===== src/rtl/sram62256_ctrl_pkg.sv =====
// Shared types and constants for the 62256 SRAM controller.
package sram62256_ctrl_pkg;

    // Access sequencer states
    typedef enum logic [2:0] {
        ST_IDLE     = 3'd0,
        ST_SETUP    = 3'd1,
        ST_WR_PULSE = 3'd2,
        ST_RD_WAIT  = 3'd3,
        ST_HOLD     = 3'd4
    } state_t;

    // Smallest legal value for any *_CYCLES parameter
    localparam int MIN_CYCLES = 1;

    // Largest of the four phase lengths
    function automatic int max_cycles(input int a, input int b, input int c, input int d);
        int m;
        m = a;
        if (b > m) m = b;
        if (c > m) m = c;
        if (d > m) m = d;
        return m;
    endfunction

    // Counter width wide enough to hold (max phase length - 1) without wrapping
    function automatic int cnt_width(input int max_cyc);
        return $clog2(max_cyc) + 1;
    endfunction

endpackage


===== src/rtl/sram62256_ctrl_timer.sv =====
// Loadable down-counter that times each controller phase; done while the count is zero.
module sram62256_ctrl_timer #(
    parameter int CNT_W = 2
) (
    input  logic             clk,
    input  logic             nrst,
    input  logic             i_load,
    input  logic [CNT_W-1:0] i_value,
    output logic             o_done
);

    logic [CNT_W-1:0] r_cnt;

    // Load on phase entry, otherwise count down and park at zero
    always_ff @(posedge clk or negedge nrst) begin
        if (!nrst) begin
            r_cnt <= '0;
        end else if (i_load) begin
            r_cnt <= i_value;
        end else if (r_cnt != '0) begin
            r_cnt <= r_cnt - CNT_W'(1);
        end
    end

    assign o_done = (r_cnt == '0);

endmodule


===== src/rtl/sram62256_ctrl.sv =====
// Bus-side controller for one 62256 32Kx8 async SRAM: sequences nCS/nWE/nOE,
// address and data-bus enable for single-beat reads and writes.
module sram62256_ctrl
    import sram62256_ctrl_pkg::*;
#(
    parameter int ADDR_W       = 15,
    parameter int DATA_W       = 8,
    parameter int SETUP_CYCLES = 1,
    parameter int WE_CYCLES    = 2,
    parameter int RD_CYCLES    = 2,
    parameter int HOLD_CYCLES  = 1
) (
    input  logic              clk,
    input  logic              nrst,
    input  logic              req_valid,
    output logic              req_ready,
    input  logic              req_we,
    input  logic [ADDR_W-1:0] req_addr,
    input  logic [DATA_W-1:0] req_wdata,
    output logic              rsp_valid,
    output logic [DATA_W-1:0] rsp_rdata,
    output logic [ADDR_W-1:0] sram_addr,
    output logic [DATA_W-1:0] sram_dq_out,
    output logic              sram_dq_oe,
    input  logic [DATA_W-1:0] sram_dq_in,
    output logic              sram_ncs,
    output logic              sram_nwe,
    output logic              sram_noe
);

    if (SETUP_CYCLES < MIN_CYCLES || WE_CYCLES < MIN_CYCLES ||
        RD_CYCLES < MIN_CYCLES || HOLD_CYCLES < MIN_CYCLES) begin : g_bad_cycles
        $error("sram62256_ctrl: every *_CYCLES parameter must be >= 1");
    end

    localparam int CNT_W = cnt_width(max_cycles(SETUP_CYCLES, WE_CYCLES, RD_CYCLES, HOLD_CYCLES));
    localparam logic [CNT_W-1:0] SETUP_LD = CNT_W'(SETUP_CYCLES - 1);
    localparam logic [CNT_W-1:0] WE_LD    = CNT_W'(WE_CYCLES - 1);
    localparam logic [CNT_W-1:0] RD_LD    = CNT_W'(RD_CYCLES - 1);
    localparam logic [CNT_W-1:0] HOLD_LD  = CNT_W'(HOLD_CYCLES - 1);

    state_t            r_state;
    logic              r_we;
    logic              r_ready;
    logic              r_rsp_valid;
    logic [DATA_W-1:0] r_rdata;
    logic [ADDR_W-1:0] r_addr;
    logic [DATA_W-1:0] r_dq_out;
    logic              r_dq_oe;
    logic              r_ncs;
    logic              r_nwe;
    logic              r_noe;

    logic              w_accept;
    logic              w_tmr_load;
    logic [CNT_W-1:0]  w_tmr_value;
    logic              w_tmr_done;

    assign w_accept = req_valid && r_ready;

    // Reload the phase timer on every state entry with that phase's length minus one
    always_comb begin
        w_tmr_load  = 1'b0;
        w_tmr_value = '0;
        case (r_state)
            ST_IDLE: begin
                if (w_accept) begin
                    w_tmr_load  = 1'b1;
                    w_tmr_value = SETUP_LD;
                end
            end
            ST_SETUP: begin
                if (w_tmr_done) begin
                    w_tmr_load  = 1'b1;
                    w_tmr_value = r_we ? WE_LD : RD_LD;
                end
            end
            ST_WR_PULSE, ST_RD_WAIT: begin
                if (w_tmr_done) begin
                    w_tmr_load  = 1'b1;
                    w_tmr_value = HOLD_LD;
                end
            end
            default: ;
        endcase
    end

    sram62256_ctrl_timer #(
        .CNT_W (CNT_W)
    ) u_timer (
        .clk     (clk),
        .nrst    (nrst),
        .i_load  (w_tmr_load),
        .i_value (w_tmr_value),
        .o_done  (w_tmr_done)
    );

    // Access sequencer with registered strobes, bus enable and handshake outputs
    always_ff @(posedge clk or negedge nrst) begin
        if (!nrst) begin
            r_state     <= ST_IDLE;
            r_we        <= 1'b0;
            r_ready     <= 1'b1;
            r_rsp_valid <= 1'b0;
            r_rdata     <= '0;
            r_addr      <= '0;
            r_dq_out    <= '0;
            r_dq_oe     <= 1'b0;
            r_ncs       <= 1'b1;
            r_nwe       <= 1'b1;
            r_noe       <= 1'b1;
        end else begin
            case (r_state)
                ST_IDLE: begin
                    r_rsp_valid <= 1'b0;
                    if (w_accept) begin
                        r_we     <= req_we;
                        r_addr   <= req_addr;
                        r_dq_out <= req_wdata;
                        r_dq_oe  <= req_we;
                        r_ncs    <= 1'b0;
                        r_ready  <= 1'b0;
                        r_state  <= ST_SETUP;
                    end
                end
                ST_SETUP: begin
                    if (w_tmr_done) begin
                        if (r_we) begin
                            r_nwe   <= 1'b0;
                            r_state <= ST_WR_PULSE;
                        end else begin
                            r_noe   <= 1'b0;
                            r_state <= ST_RD_WAIT;
                        end
                    end
                end
                ST_WR_PULSE: begin
                    if (w_tmr_done) begin
                        r_ncs   <= 1'b1;
                        r_nwe   <= 1'b1;
                        r_state <= ST_HOLD;
                    end
                end
                ST_RD_WAIT: begin
                    if (w_tmr_done) begin
                        r_rdata <= sram_dq_in;
                        r_ncs   <= 1'b1;
                        r_noe   <= 1'b1;
                        r_state <= ST_HOLD;
                    end
                end
                ST_HOLD: begin
                    // dq_oe is still high here for writes, giving data hold past nWE rise
                    if (w_tmr_done) begin
                        r_dq_oe     <= 1'b0;
                        r_ready     <= 1'b1;
                        r_rsp_valid <= 1'b1;
                        r_state     <= ST_IDLE;
                    end
                end
                default: begin
                    r_state <= ST_IDLE;
                end
            endcase
        end
    end

    assign req_ready   = r_ready;
    assign rsp_valid   = r_rsp_valid;
    assign rsp_rdata   = r_rdata;
    assign sram_addr   = r_addr;
    assign sram_dq_out = r_dq_out;
    assign sram_dq_oe  = r_dq_oe;
    assign sram_ncs    = r_ncs;
    assign sram_nwe    = r_nwe;
    assign sram_noe    = r_noe;

endmodule


===== config.mk =====
export PLATFORM = asap7
export DESIGN_NAME = sram62256_ctrl
export DESIGN_NICKNAME = d
export VERILOG_FILES = /design/src/rtl/sram62256_ctrl_pkg.sv /design/src/rtl/sram62256_ctrl_timer.sv /design/src/rtl/sram62256_ctrl.sv
export SDC_FILE = /design/constraint.sdc
export NUM_CORES = 1
export LEC_CHECK = 0
export BUFFER_PORTS_ARGS = -buffer_cell BUFx2_ASAP7_75t_R
export CORE_MARGIN = 2
export CORE_UTILIZATION = 57
export CORNER = BC
export CTS_BUF_LIST = BUFx8_ASAP7_75t_R
export CTS_CLUSTER_DIAMETER = 8
export CTS_CLUSTER_SIZE = 25
export DETAILED_ROUTE_END_ITERATION = 10
export GPL_ROUTABILITY_DRIVEN = 0
export PLACE_DENSITY_LB_ADDON = 0.2
export SLEW_MARGIN = 5
export SYNTH_ARGS = -nofsm -noshare
export SYNTH_HDL_FRONTEND = slang
export SYNTH_SLANG_ARGS = --single-unit

===== constraint.sdc =====
# times in ps, capacitances in fF
create_clock -name clk -period 353 [get_ports clk]
set_input_delay 52.95 -clock clk [delete_from_list [all_inputs] [get_ports clk]]
set_output_delay 52.95 -clock clk [all_outputs]
set_load 0.5 [all_outputs]

== Yosys cells after proc, flatten, opt, wreduce, memory -nomap -nowiden ==
Cells that the tools add are included.

* Flip-flop bits (word level): 43
* Bits of input ports: 35
* Logic and storage cells: 71

* Add/subtract/negate cells: 1
* Equality and inequality tests: 12
* Muxes and demuxes: 27
* Reductions and logical operators: 19

{| class="wikitable"
|+ Operator list
! cell !! count
|-
| $pmux W1 S2 || 7
|-
| $mux W1 || 13
|-
| $mux W3 || 4
|-
| $pmux W3 S4 || 1
|-
| $reduce_and A4 Y1 || 3
|-
| $reduce_bool A2 Y1 || 6
|-
| $ne A2 B1 Y1 const B || 5
|-
| $eq A3 B2 Y1 const B || 2
|-
| $ne A2 B2 Y1 const B || 3
|-
| $reduce_and A2 Y1 || 3
|-
| $reduce_and A3 Y1 || 2
|-
| $mux W2 || 2
|-
| $eq A3 B1 Y1 const B || 1
|-
| $eq A3 B3 Y1 const B || 1
|-
| $logic_not A3 Y1 || 1
|-
| $reduce_or A3 Y1 || 1
|-
| $logic_not A2 Y1 || 1
|-
| $reduce_or A2 Y1 || 1
|-
| $sub A2 B1 Y2 const B || 1
|-
| $logic_and A1 B1 Y1 || 1
|}

== Logic depth before layout (Yosys ltp) ==
Gate-level depths: netlist (run 1).

* Depth after elaboration: 4
* Gate-level depth with buffers: 6
* Mapped depth without buffers: 4

== Modules after synthesis ==
From an unflattened synthesis (run 1), not the netlist that was laid out.

* Cell total of the unflattened synthesis: 207
* Area, all modules: 30.705 µm²

{| class="wikitable"
|+ By module, submodules not included
! module !! instances !! cells an instance !! area an instance (µm²) !! seq. area each (µm²)
|-
| sram62256_ctrl || 1 || 197 || 29.087 || 15.542
|-
| sram62256_ctrl_timer || 1 || 10 || 1.618 || 0.758
|}

== Worst setup path before layout (run 1) ==
OpenSTA, ideal clock, no wires.

* Path type: register to register
* From: register r_state[2]
* To: register r_rdata[3] (netlist: rsp_rdata[3])
* Data arrival time: 162.0 ps
* Required time: 338.4 ps
* Slack: 176.4 ps
* Cell stages (with the launch flop): 7
* Buffers on the path: 2
* Period minus slack after synthesis: 176.6 ps
* Cells stage by stage: DFFASRHQNx1 INVx1 OR4x1 BUFx3 BUFx6f NAND2x1 OA21x2

* Cells in the longest elaborated chain, start to end: 2

{| class="wikitable"
|+ RTL lines
! what !! RTL line !! source
|-
| start: declaration || sram62256_ctrl.sv:42 || <nowiki>state_t r_state;</nowiki>
|-
| start signal: assignment || sram62256_ctrl.sv:101 || <nowiki>r_state <= ST_IDLE;</nowiki>
|-
| start signal: assignment || sram62256_ctrl.sv:123 || <nowiki>r_state <= ST_SETUP;</nowiki>
|-
| start signal: assignment || sram62256_ctrl.sv:130 || <nowiki>r_state <= ST_WR_PULSE;</nowiki>
|-
| $eq A3 B2 Y1 || sram62256_ctrl.sv:113 || <nowiki>case (r_state)</nowiki>
|-
| $reduce_and A2 Y1 (no source line) || - ||
|-
| end signal: assignment || sram62256_ctrl.sv:146 || <nowiki>r_rdata <= sram_dq_in;</nowiki>
|-
| end: declaration || sram62256_ctrl.sv:46 || <nowiki>logic [DATA_W-1:0] r_rdata;</nowiki>
|}

No other way between the ends.
A chain may end at the register's enable or synchronous reset.

== Worst setup path in the final report (run 1) ==
* From: register r_state[2]
* To: register r_rdata[0] (netlist: rsp_rdata[0])

Same word-level chain as after synthesis.

==> Flow_metrics.wiki, run 1 <==
{| class="wikitable"
! Metric !! Value
|-
| Result of the run || finished clean
|-
| Via count of the first global-routing pass || 1886
|-
| Cell Count, Final, Fillers Out || 352
|-
| Number of cells produced by synthesis || 188
|-
| Logic gate share of total power || 6.7%
|-
| CP Data Required Time || 375 ps
|-
| Height of the chip || 11.0 um
|-
| Startpoint of the tightest hold check path || sram_dq_in[3]
|-
| Overall die area || 121 um2
|-
| Leftover overflow at the end of global routing || 0
|-
| Post-synthesis share of cell area spent on and, or, nand and nor gates || 15.6%
|-
| Nature of the critical path endpoint || flip-flop
|-
| Max-cap viol count || 0
|-
| FFs w/ async S/R, synth || 100%
|-
| RSZ-0062 raised after global routing || false
|-
| Antenna cell count || 0
|-
| Final hold viol count || 0
|-
| Static power due to leakage || 0.0187 uW
|-
| Crit path cell chain || INVx1, OR4x1, NAND2x1, OA21x2
|-
| Most repeated cell in the gate-level netlist after synthesis || INVx1_ASAP7_75t_R
|-
| Reg clk slew, reported paths || 12 ps
|-
| Max Clock Freq || 4.79 GHz
|-
| Synth unique cells || 21
|-
| Ranking of synthesized cells by area || DFFASRHQNx1_ASAP7_75t_R 59%, AND2x2_ASAP7_75t_R 8.2%, AO21x1_ASAP7_75t_R 8.2%
|-
| I/O Pins || 72
|-
| Area share of the largest cell type after synthesis || 58.7%
|-
| Antenna-violating nets left || 0
|-
| Total number of vias || 1993
|-
| Post-layout nets || 337
|-
| Count of input and output buffers || 71
|-
| Kind of start point of the critical path || flip-flop
|-
| Average wire length per cell after detail routing || 1.66 um
|-
| Standard cell core area || 46.7 um2
|-
| Combinational family with the most area after synthesis || simple AND/OR/NAND/NOR gates
|-
| Clock Tree Root || BUFx8_ASAP7_75t_R
|-
| Transition time of the tightest slew-check pin || 150 ps
|-
| #FFs+latches synth || 43
|-
| Leading post-synthesis cells by instance count || 44 x INVx1_ASAP7_75t_R, 43 x DFFASRHQNx1_ASAP7_75t_R, 26 x AND2x2_ASAP7_75t_R, 26 x AO21x1_ASAP7_75t_R, 11 x NAND2x1_ASAP7_75t_R
|-
| HPWL after detailed placement || 462 um
|-
| Cell accounting for the most synthesized area || DFFASRHQNx1_ASAP7_75t_R
|-
| Fraction of power consumed by sequential logic || 42.0%
|-
| Via-per-instance ratio || 5.66
|-
| Top fanout value on the critical path || 17
|-
| Final setup violation count || 0
|-
| Max rail drop VDD || 2710 uV
|-
| Worst relative slew slack || 53.1%
|-
| Max Root-Sink Buffers || 2
|-
| Wire length of the first global-routing pass || 942 um
|-
| Shortest period the worst path allows || 209 ps
|-
| Initial Utilization || 59.6%
|-
| Number of warnings issued by yosys || 1
|-
| Setup_tns || 0 ps
|-
| Netlist area before placement || 27.8 um2
|-
| Complex-gate fraction of the synthesized area || 15.6%
|-
| Class of the most critical hold timing path || input port to flip-flop
|-
| Cell Count Post-Placement || 345
|-
| Switching Share || 27.9%
|-
| Horizontal extent of the die || 11.0 um
|-
| Dpl ws || 150 ps
|-
| H-tree level count || 2
|-
| Max Slew Vio Count || 0
|-
| Clock network fraction of design power || 51.3%
|-
| Final worst hold slack || 30.8 ps
|-
| CTS resizes || 0
|-
| Site Rows || 25
|-
| Setup fix buffers added after clock tree synthesis || 0
|-
| Sw Pwr || 67.4 uW
|-
| Pin count of the biggest net entering global routing || 44
|-
| Layout area overhead || 31.3%
|-
| Sequential-to-total area share from yosys stat || 58.7%
|-
| Adder-Cell Fraction of Synth Area || 0%
|-
| Routed wire length || 586 um
|-
| Total clock buffers created by CTS || 5
|-
| Clock latency at the later pin of the worst-skew pair || 36 ps
|-
| Data arrival, critical path || 231 ps
|-
| Path type of the worst setup path || flip-flop to flip-flop
|-
| Worst Clk Skew || 1.70 ps
|-
| Number of DRC markers after the initial detailed-route iteration || 32
|-
| Maximum single-stage delay on the critical path || 71 ps
|-
| Xor/xnor cell area share of the yosys netlist || 0%
|-
| Final worst setup slack || 144 ps
|-
| Fraction of layout cells with a size suffix above 1 || 39.4%
|-
| Beginning of the critical path || r_state[2]
|-
| Num Clock Sinks || 43
|-
| TritonCTS clock tree || built
|-
| Number of detailed-routing iterations run before antenna repair || 3
|-
| Average cell area after synthesis || 0.148 um2
|-
| Reg-to-reg startpoint || r_state[2]
|-
| CTS hold repair buffers || 0
|-
| Internal power summed over all cells || 174 uW
|-
| All-layer global routing usage || 6.02%
|-
| Areal power density over the cells || 6620 mW/mm2
|-
| Cell with the largest stage delay on the worst path || OR4x1_ASAP7_75t_R
|-
| Final Cycle Share || 59.2%
|-
| Post-synth top flop || DFFASRHQNx1_ASAP7_75t_R
|-
| DRC viols || 0
|}
## cells in the final DEF, fill, tap and decap left out, types with 2 or more instances in the layout
cell,netlist,final
AO32x1_ASAP7_75t_R,2,2
AND2x2_ASAP7_75t_R,26,26
OA211x2_ASAP7_75t_R,2,2
NAND2x1_ASAP7_75t_R,11,11
TIEHIx1_ASAP7_75t_R,1,43
BUFx8_ASAP7_75t_R,0,5
AND4x1_ASAP7_75t_R,3,3
OAI21x1_ASAP7_75t_R,4,4
AO21x1_ASAP7_75t_R,26,26
OA21x2_ASAP7_75t_R,9,9
BUFx2_ASAP7_75t_R,0,71
AO21x2_ASAP7_75t_R,2,2
OR3x1_ASAP7_75t_R,2,2
INVx1_ASAP7_75t_R,44,45
DFFASRHQNx1_ASAP7_75t_R,43,43
## cell families after synthesis
logic type | count (synthesis)
buffers and inverters | 51
and+or+nand+nor | 48
AOI/OAI and AO/OA | 45
DFF | 43
other | 1
## routing by layer
metal / up-vias / track usage, % / wire (um)
M7: - / 0 / 0
M6: 0 / 0 / 0
M5: 0 / 3.24 / 53
M4: 46 / 3.25 / 68
M3: 147 / 11.7 / 272
M2: 1040 / 11.5 / 192
M1: 760 / - / -
## power groups by stage
stage / sequential, uW / clock, uW / combinational (uW)
3_3_place_gp: 104 / 0 / 16.0
3_5_place_dp: 104 / 0 / 16.1
2_1_floorplan: 104 / 0 / 4.13
6_report: 101 / 124 / 16.3
4_1_cts: 101 / 126 / 16.1
5_1_grt: 101 / 132 / 17.3
## critical path, delay by kind of cell (launching register included)
kind	cells	cell delay (ps)
AOI/OAI and AO/OA	1	18
buffers and inverters	1	24
DFF	1	57
and+or+nand+nor	2	92
## sequential cells by signal, indices dropped and copies added (netlist names)
| signal | cells |
|---|---|
| sram_nwe | 1 |
| sram_dq_oe | 1 |
| sram_ncs | 1 |
| sram_dq_out | 8 |
| rsp_valid | 1 |
| u_timer.r_cnt | 2 |
| r_state | 3 |
| r_we | 1 |
| sram_addr | 15 |
| sram_noe | 1 |
| req_ready | 1 |
| rsp_rdata | 8 |
## metrics by stage
stage,instance area [um2],utilization (%),power [uW]
detailed placement,35.5,76.1,120
global placement,35.5,76.1,120
CTS,36.5,78.2,243
floorplan,29.6,-,108
finish,36.5,78.2,242
global route,36.5,78.2,250
## area by class of cell
type / count / area (um2)
clock buffer: 5 / 0.875
clock inverter: 2 / 0.117
fill: 249 / 10.2
inverter: 44 / 1.92
multi-input combinational: 93 / 8.68
sequential: 43 / 16.3
tap: 50 / 1.46
tie: 43 / 1.88
timing repair buffer: 72 / 5.26
## worst paths after layout
| check | endpoint | slack [ps] | cells past startpoint |
|---|---|---|---|
| setup / recovery | rsp_rdata[0] | 144 | 4 |
| hold / removal | rsp_rdata[3] | 31 | 2 |
| setup reg to reg | rsp_rdata[0] | 144 | 4 |
| hold reg to reg | sram_dq_oe | 39 | 1 |
| max in group asynchronous | sram_nwe | 246 | 1 |
| min in group asynchronous | sram_addr[7] | 38 | 1 |
Note: power is estimated with default switching activity, not from simulation.
==> inputs of run 2 (changes only) <==
Settings changed: CORE_UTILIZATION 57 to 48.
Clock period 353 ps to 188 ps, I/O delays scaled along.
==> run 2 against run 1 <==
The run now ends with negative hold slack unresolved. Combinational power grew 96%. Setup slack got worse by 130 ps. Cell area up 2.8%. Flip-flop and latch count unchanged. Clock power is 98% higher. Cell count is 4.0% higher. Critical path depth grew 1. Sequential power rose by 88%. Total power increased by 94%. Via count is 1.7% higher. Register-to-register slack got worse by 130 ps. Die area increased by 12%. Critical endpoint is now sram_addr[3]. Largest power group unchanged. Highest routed layer unchanged.
==> Flow_metrics.wiki, run 2 (same netlist as run 1, synthesis figures left out) <==
{| class="wikitable"
! Metric !! Value
|-
| Internal power summed over all cells || 330 uW (+90%)
|-
| Cell with the largest stage delay on the worst path || DFFASRHQNx1_ASAP7_75t_R
|-
| Final hold viol count || 1 (+1)
|-
| DRC viols || 0 (unchanged)
|-
| Overall die area || 135 um2 (+12%)
|-
| Cell Count, Final, Fillers Out || 366 (+4.0%)
|-
| TritonCTS clock tree || built
|-
| Result of the run || complete, but fails checks
|-
| CTS resizes || 0 (unchanged)
|-
| Most frequent standard cell in the layout excluding fill and tap cells || BUFx2_ASAP7_75t_R
|-
| Total clock buffers created by CTS || 5 (unchanged)
|-
| Layout area overhead || 35.0%
|-
| Worst Clk Skew || 2.22 ps (+0.516 ps)
|-
| Clock network fraction of design power || 52.5% (+1.2 points)
|-
| Length of routed wiring on M2 || 223 um (+16%)
|-
| Reg clk slew, reported paths || 13 ps (about the same)
|-
| Setup fix buffers added after clock tree synthesis || 0 (unchanged)
|-
| Site Rows || 27 (+8.0%)
|-
| Violated checks || negative hold slack
|-
| Kind of cell adding the most delay to the critical path || buffers and inverters
|-
| Number of detailed-routing iterations run before antenna repair || 2 (-1)
|-
| Buf/Inv on CP || 2 (+1)
|-
| Initial Utilization || 50.8% (-8.8 points)
|-
| Register-to-register path setup slack || 13 ps (-131 ps)
|-
| Final setup violation count || 0 (unchanged)
|-
| Total number of vias || 2026 (+1.7%)
|-
| Most used cells in the layout excluding fill and tap cells || 71 x BUFx2_ASAP7_75t_R, 45 x INVx1_ASAP7_75t_R, 43 x DFFASRHQNx1_ASAP7_75t_R, 43 x TIEHIx1_ASAP7_75t_R
|-
| Clock Tree Root || BUFx8_ASAP7_75t_R
|-
| Cell Count Post-Placement || 358 (+3.8%)
|-
| Class of the most critical hold timing path || input port to asynchronous set/reset pin
|-
| Number of flip-flops in the largest register || 15 (unchanged)
|-
| I/O Pins || 72 (unchanged)
|-
| Switching Share || 29.4% (+1.5 points)
|-
| Max-cap viol count || 0 (unchanged)
|-
| Areal power density over the cells || 12500 mW/mm2 (+88%)
|-
| Final worst hold slack || -0.963 ps (-31.8 ps)
|-
| Top fanout value on the critical path || 28 (+11)
|-
| Nature of the critical path endpoint || flip-flop
|-
| Worst relative slew slack || 72.9% (+20 points)
|-
| Antenna cell count || 0 (unchanged)
|-
| Routed wire length || 611 um (+4.3%)
|-
| Clock latency at the later pin of the worst-skew pair || 37 ps (about the same)
|-
| Wire length on M4 || 76 um (+12%)
|-
| Height of the chip || 11.6 um (+5.7%)
|-
| Average wire length per cell after detail routing || 1.67 um (+0.28%)
|-
| Fraction of layout cells with a size suffix above 1 || 41.3% (+1.9 points)
|-
| Most prevalent standard cell on the critical path || BUFx3_ASAP7_75t_R
|-
| Count of input and output buffers || 71 (unchanged)
|-
| CP Data Required Time || 211 ps (-164 ps)
|-
| Shortest period the worst path allows || 175 ps (-33.9 ps)
|-
| All-layer global routing usage || 5.60% (-0.43 points)
|-
| Number of DRC markers after the initial detailed-route iteration || 92 (+190%)
|-
| Kind of start point of the critical path || flip-flop
|-
| Leftover overflow at the end of global routing || 0 (unchanged)
|-
| Data arrival, critical path || 198 ps (-33 ps)
|-
| Maximum single-stage delay on the critical path || 47 ps (-23 ps)
|-
| Pin count of the biggest net entering global routing || 29 (-34%)
|-
| Max Slew Vio Count || 0 (unchanged)
|-
| Wire length of the first global-routing pass || 985 um (+4.6%)
|-
| Logic gate share of total power || 6.8% (about the same)
|-
| Post-layout nets || 346 (+2.7%)
|-
| Standard cell core area || 54.7 um2 (+17%)
|-
| Setup_tns || 0 ps (unchanged)
|-
| Crit path cell chain || BUFx3, AND4x1, BUFx3, AND2x2, AO21x1
|-
| Transition time of the tightest slew-check pin || 86.8 ps (-63.4 ps)
|-
| CTS hold repair buffers || 0 (unchanged)
|-
| RSZ-0062 raised after global routing || false
|-
| Max Root-Sink Buffers || 2 (unchanged)
|-
| Routed wire length on M3 || 264 um (-2.9%)
|-
| Via count of the first global-routing pass || 2010 (+6.6%)
|-
| Horizontal extent of the die || 11.6 um (+5.7%)
|-
| Fraction of power consumed by sequential logic || 40.6% (-1.4 points)
|-
| H-tree level count || 2 (unchanged)
|-
| Sw Pwr || 138 uW (+100%)
|-
| Fillcell total || 310 (+24%)
|-
| Path type of the worst setup path || flip-flop to flip-flop
|-
| Antenna-violating nets left || 0 (unchanged)
|-
| Max rail drop VDD || 4410 uV (+63%)
|-
| Max Clock Freq || 5.72 GHz (+19%)
|-
| Static power due to leakage || 0.0201 uW (+7.7%)
|-
| HPWL after detailed placement || 498 um (+7.7%)
|-
| Via-per-instance ratio || 5.54 (-2.2%)
|-
| Num Clock Sinks || 43 (unchanged)
|-
| Final Cycle Share || 93.0% (+34 points)
|}
## run 2: cell count changes in the layout (fill, tap and decap cells not counted), sizes merged
cell	before	now
BUF	77	86
INV	46	47
## run 2: worst paths after layout
kind | cells after the start | startpoint | to
worst min register to register | 1 | sram_noe | sram_noe
worst min-delay path | 1 | nrst | r_state[2]
max in group asynchronous | 2 | nrst | sram_addr[6]
worst max register to register | 5 | r_state[2] | sram_addr[3]
min in group clk | 2 | sram_dq_in[5] | rsp_rdata[5]
worst max-delay path | 5 | r_state[2] | sram_addr[3]
## run 2: stage by stage
stage	area, um2	util [%]	total power [uW]	setup WS, ps	hold WS [ps]
floorplan	29.6	-	203	11.4	2.41
global placement	36.5	66.6	227	19.6	38.3
detailed placement	36.5	66.6	227	16.8	38.9
CTS	37.5	68.6	470	14.5	2.58
global route	37.5	68.6	484	9.42	0.405
finish	37.5	68.6	468	13.1	-0.963
## run 2: cell type report
| type | instances | area [um2] | area share [%] |
|---|---|---|---|
| clock buffers | 5 | 0.875 | 2.33 |
| clock inverters | 3 | 0.190 | 0.505 |
| inverters | 44 | 1.92 | 5.13 |
| multi-input cells | 93 | 8.68 | 23.1 |
| flip-flops and latches | 43 | 16.3 | 43.4 |
| well taps | 54 | 1.57 | 4.20 |
| tie cells | 43 | 1.88 | 5.01 |
| repair buffers | 81 | 6.11 | 16.3 |
## run 2: power groups by stage
stage,Clock [uW],Sequential (uW),Combinational [uW]
2_1_floorplan,0,195,7.74
3_3_place_gp,0,195,31.6
3_5_place_dp,0,195,31.7
4_1_cts,248,190,31.8
5_1_grt,260,190,34.0
6_report,246,190,32.0
## run 2: worst register-to-register path, delay by kind of cell (launching register included)
kind            cells  stage delay [ps]
compound gates      1               11
simple gates        2               51
buf+inv             2               51
flops               1               47
## run 2: metal layers
layer  track usage [%]  vias up  part of all wire [%]
M7                   0        -                     0
M6                   0        0                     0
M5                2.62        0                   7.7
M4                3.70       41                    12
M3                10.1      144                    43
M2                11.4     1062                    36
M1                   -      779                     -
==> inputs of run 3 (changes only) <==
==> constraint.sdc (replaced) <==
# times in ps, capacitances in fF
create_clock -name clk -period 188 [get_ports clk]
set_input_delay 9.4 -clock clk [delete_from_list [all_inputs] [get_ports clk]]
set_output_delay 9.4 -clock clk [all_outputs]
set_load 0.5 [all_outputs]
==> run 3 against run 2 <==
The flow now finishes without violations. Register-to-register slack barely moved. Cell area up 8.0%. Clock skew rose by 0.24 ps. Combinational power grew 57%. Utilization grew 5.5 points. Critical path depth unchanged. First-iteration DRC count fell by 41%. Clock-buffer cell count increased by 1. Cell count rose by 11%. Hold slack better by 1.5 ps. Total power up 8.1%. Critical endpoint is now sram_addr[8]. Largest cell class unchanged.
==> Flow_metrics.wiki, run 3 (same netlist as run 1, synthesis figures left out) <==
{| class="wikitable"
! Metric !! Value
|-
| Wire length on M4 || 75 um (-1.3%)
|-
| Antenna cell count || 0 (unchanged)
|-
| Max Slew Vio Count || 0 (unchanged)
|-
| Path type of the worst setup path || flip-flop to flip-flop
|-
| Worst relative slew slack || 65.6% (-7.3 points)
|-
| I/O Pins || 72 (unchanged)
|-
| Horizontal extent of the die || 11.6 um (unchanged)
|-
| Top fanout value on the critical path || 28 (unchanged)
|-
| Reg-to-reg startpoint || r_state[2]
|-
| Most used cells in the layout excluding fill and tap cells || 112 x BUFx2_ASAP7_75t_R, 44 x INVx1_ASAP7_75t_R, 43 x DFFASRHQNx1_ASAP7_75t_R, 43 x TIEHIx1_ASAP7_75t_R
|-
| Reg clk slew, reported paths || 14 ps (+2 ps)
|-
| Clock Tree Root || BUFx8_ASAP7_75t_R
|-
| Kind of start point of the critical path || flip-flop
|-
| Post-layout nets || 386 (+12%)
|-
| Clock latency at the later pin of the worst-skew pair || 37 ps (about the same)
|-
| Class of the most critical hold timing path || input port to flip-flop
|-
| Max Root-Sink Buffers || 2 (unchanged)
|-
| Startpoint of the tightest hold check path || req_we
|-
| Most frequent standard cell in the layout excluding fill and tap cells || BUFx2_ASAP7_75t_R
|-
| Number of flip-flops in the largest register || 15 (unchanged)
|-
| Worst Reg-to-Reg Cells || 5 (unchanged)
|-
| Total number of vias || 2200 (+8.6%)
|-
| Via-per-instance ratio || 5.42 (-2.1%)
|-
| Overall die area || 135 um2 (unchanged)
|-
| Average wire length per cell after detail routing || 1.58 um (-5.4%)
|-
| Max rail drop VDD || 4950 uV (+12%)
|-
| Routed wire length || 641 um (+4.9%)
|-
| Leftover overflow at the end of global routing || 0 (unchanged)
|-
| Static power due to leakage || 0.0220 uW (+9.1%)
|-
| Crit path cell chain || BUFx3, AND4x1, BUFx3, AND2x2, AO21x1
|-
| Endpoint of the worst hold path || r_we
|-
| Nature of the critical path endpoint || flip-flop
|-
| Standard cell core area || 54.7 um2 (unchanged)
|-
| Max Clock Freq || 5.67 GHz (-0.76%)
|-
| Worst Clk Skew || 2.46 ps (+0.240 ps)
|-
| Most prevalent standard cell on the critical path || BUFx3_ASAP7_75t_R
|-
| RSZ-0062 raised after global routing || false
|-
| TritonCTS clock tree || built
|-
| Antenna-violating nets left || 0 (unchanged)
|-
| H-tree level count || 2 (unchanged)
|-
| Number of detailed-routing iterations run before antenna repair || 2 (unchanged)
|-
| Register-to-register path setup slack || 12 ps (about the same)
|-
| Reg-to-reg critical path endpoint || sram_addr[8]
|-
| Wire length of the first global-routing pass || 1.05 mm (+7.0%)
|-
| Num Clock Sinks || 43 (unchanged)
|-
| Number of cells on the worst hold path || 4
|-
| HPWL after detailed placement || 482 um (-3.1%)
|-
| Shortest period the worst path allows || 176 ps (+1.34 ps)
|-
| Maximum single-stage delay on the critical path || 48 ps (about the same)
|-
| Kind of cell adding the most delay to the critical path || buffers and inverters
|-
| All-layer global routing usage || 5.92% (+0.32 points)
|-
| Layout area overhead || 45.9%
|-
| Buf/Inv on CP || 2 (unchanged)
|-
| Routed wire length on M3 || 282 um (+6.8%)
|-
| Height of the chip || 11.6 um (unchanged)
|-
| Final Cycle Share || 93.8% (+0.71 points)
|-
| Share of the core filled with cells || 74.1% (+5.5 points)
|-
| Data arrival, critical path || 199 ps (about the same)
|-
| Setup fix buffers added after clock tree synthesis || 0 (unchanged)
|-
| Final hold viol count || 0 (-1)
|-
| DRC viols || 0 (unchanged)
|-
| Length of routed wiring on M2 || 229 um (+2.7%)
|-
| Site Rows || 27 (unchanged)
|-
| Count of input and output buffers || 71 (unchanged)
|-
| Fraction of layout cells with a size suffix above 1 || 48.3% (+6.9 points)
|-
| CP Data Required Time || 211 ps (about the same)
|-
| Total clock buffers created by CTS || 5 (unchanged)
|-
| Transition time of the tightest slew-check pin || 110 ps (+23.3 ps)
|-
| Pin count of the biggest net entering global routing || 34 (+17%)
|-
| Via count of the first global-routing pass || 2159 (+7.4%)
|-
| Max-cap viol count || 0 (unchanged)
|-
| Result of the run || finished clean
|-
| Final setup violation count || 0 (unchanged)
|-
| Setup_tns || 0 ps (unchanged)
|-
| Fillcell total || 300 (-3.2%)
|-
| Areal power density over the cells || 12500 mW/mm2 (about the same)
|-
| Number of DRC markers after the initial detailed-route iteration || 54 (-41%)
|-
| Cell with the largest stage delay on the worst path || DFFASRHQNx1_ASAP7_75t_R
|-
| Initial Utilization || 50.8% (unchanged)
|}
==> run 3: changes by cell type in the layout (fill, tap and decap cells not counted) <==
cell / change
BUFx2_ASAP7_75t_R: +41
BUFx3_ASAP7_75t_R: -1
BUFx8_ASAP7_75t_R: +1
INVx1_ASAP7_75t_R: -1
INVx3_ASAP7_75t_R: +1
INVx4_ASAP7_75t_R: -1
==> run 3: worst max path at each step <==
stage / startpoint / endpoint / slack [ps] / depth (start not counted)
5_1_grt: r_state[2] / sram_addr[8] / 7 / 5
3_3_place_gp: r_state[0] / sram_addr[11] / 19 / 5
4_1_cts: r_state[2] / sram_addr[13] / 16 / 5
3_5_place_dp: r_state[2] / sram_addr[13] / 18 / 5
6_report: r_state[2] / sram_addr[8] / 12 / 5
2_1_floorplan: r_state[2] / rsp_rdata[3] / 11 / 6
==> run 3: worst register-to-register path, stage by stage (launching register included) <==
cell and delay [ps]:
DFFASRHQNx1_ASAP7_75t_R 48, BUFx3_ASAP7_75t_R 19, AND4x1_ASAP7_75t_R 24, BUFx3_ASAP7_75t_R 31, AND2x2_ASAP7_75t_R 28, AO21x1_ASAP7_75t_R 12
==> run 3: routing by layer <==
metal	GRT usage [%]	part of all wire, %
M4	3.35	12
M2	11.9	36
M6	0	0
M3	11.0	44
M7	0	0
M5	2.95	8.3
==> run 3: what timing repair did <==
action,in CTS,in global routing
setup endpoints to repair,0,0
hold endpoints to repair,61,0
resized for setup,0,0
hold buffers,41,0
==> run 3: layout make-up <==
class	instances	area, um2	area share [%]
clock buffer	6	1.05	2.59
tie	43	1.88	4.64
sequential	43	16.3	40.2
multi-input combinational	93	8.68	21.4
timing repair buffer	121	9.01	22.2
inverter	44	1.92	4.75
tap	54	1.57	3.88
clock inverter	2	0.131	0.324
==> run 3: stage by stage <==
stage	worst slack [ps]	hold slack [ps]	total power [uW]	area [um2]	std cells
global route	7.13	1.63	522	40.5	406
finish	11.7	0.526	506	40.5	406
detailed placement	17.8	26.0	226	36.4	357
CTS	15.8	2.36	508	40.5	406
global placement	18.7	25.9	226	36.4	357
floorplan	11.4	-16.4	203	29.6	230
==> run 3: power breakdown <==
part / total (uW) / internal (uW) / switching [uW] / leakage [uW]
combinational: 50.2 / 26.7 / 23.4 / 0.0166
sequential: 190 / 190 / 0 / 0.00433
clock: 265 / 149 / 117 / 0.000995
total: 506 / 366 / 140 / 0.0220
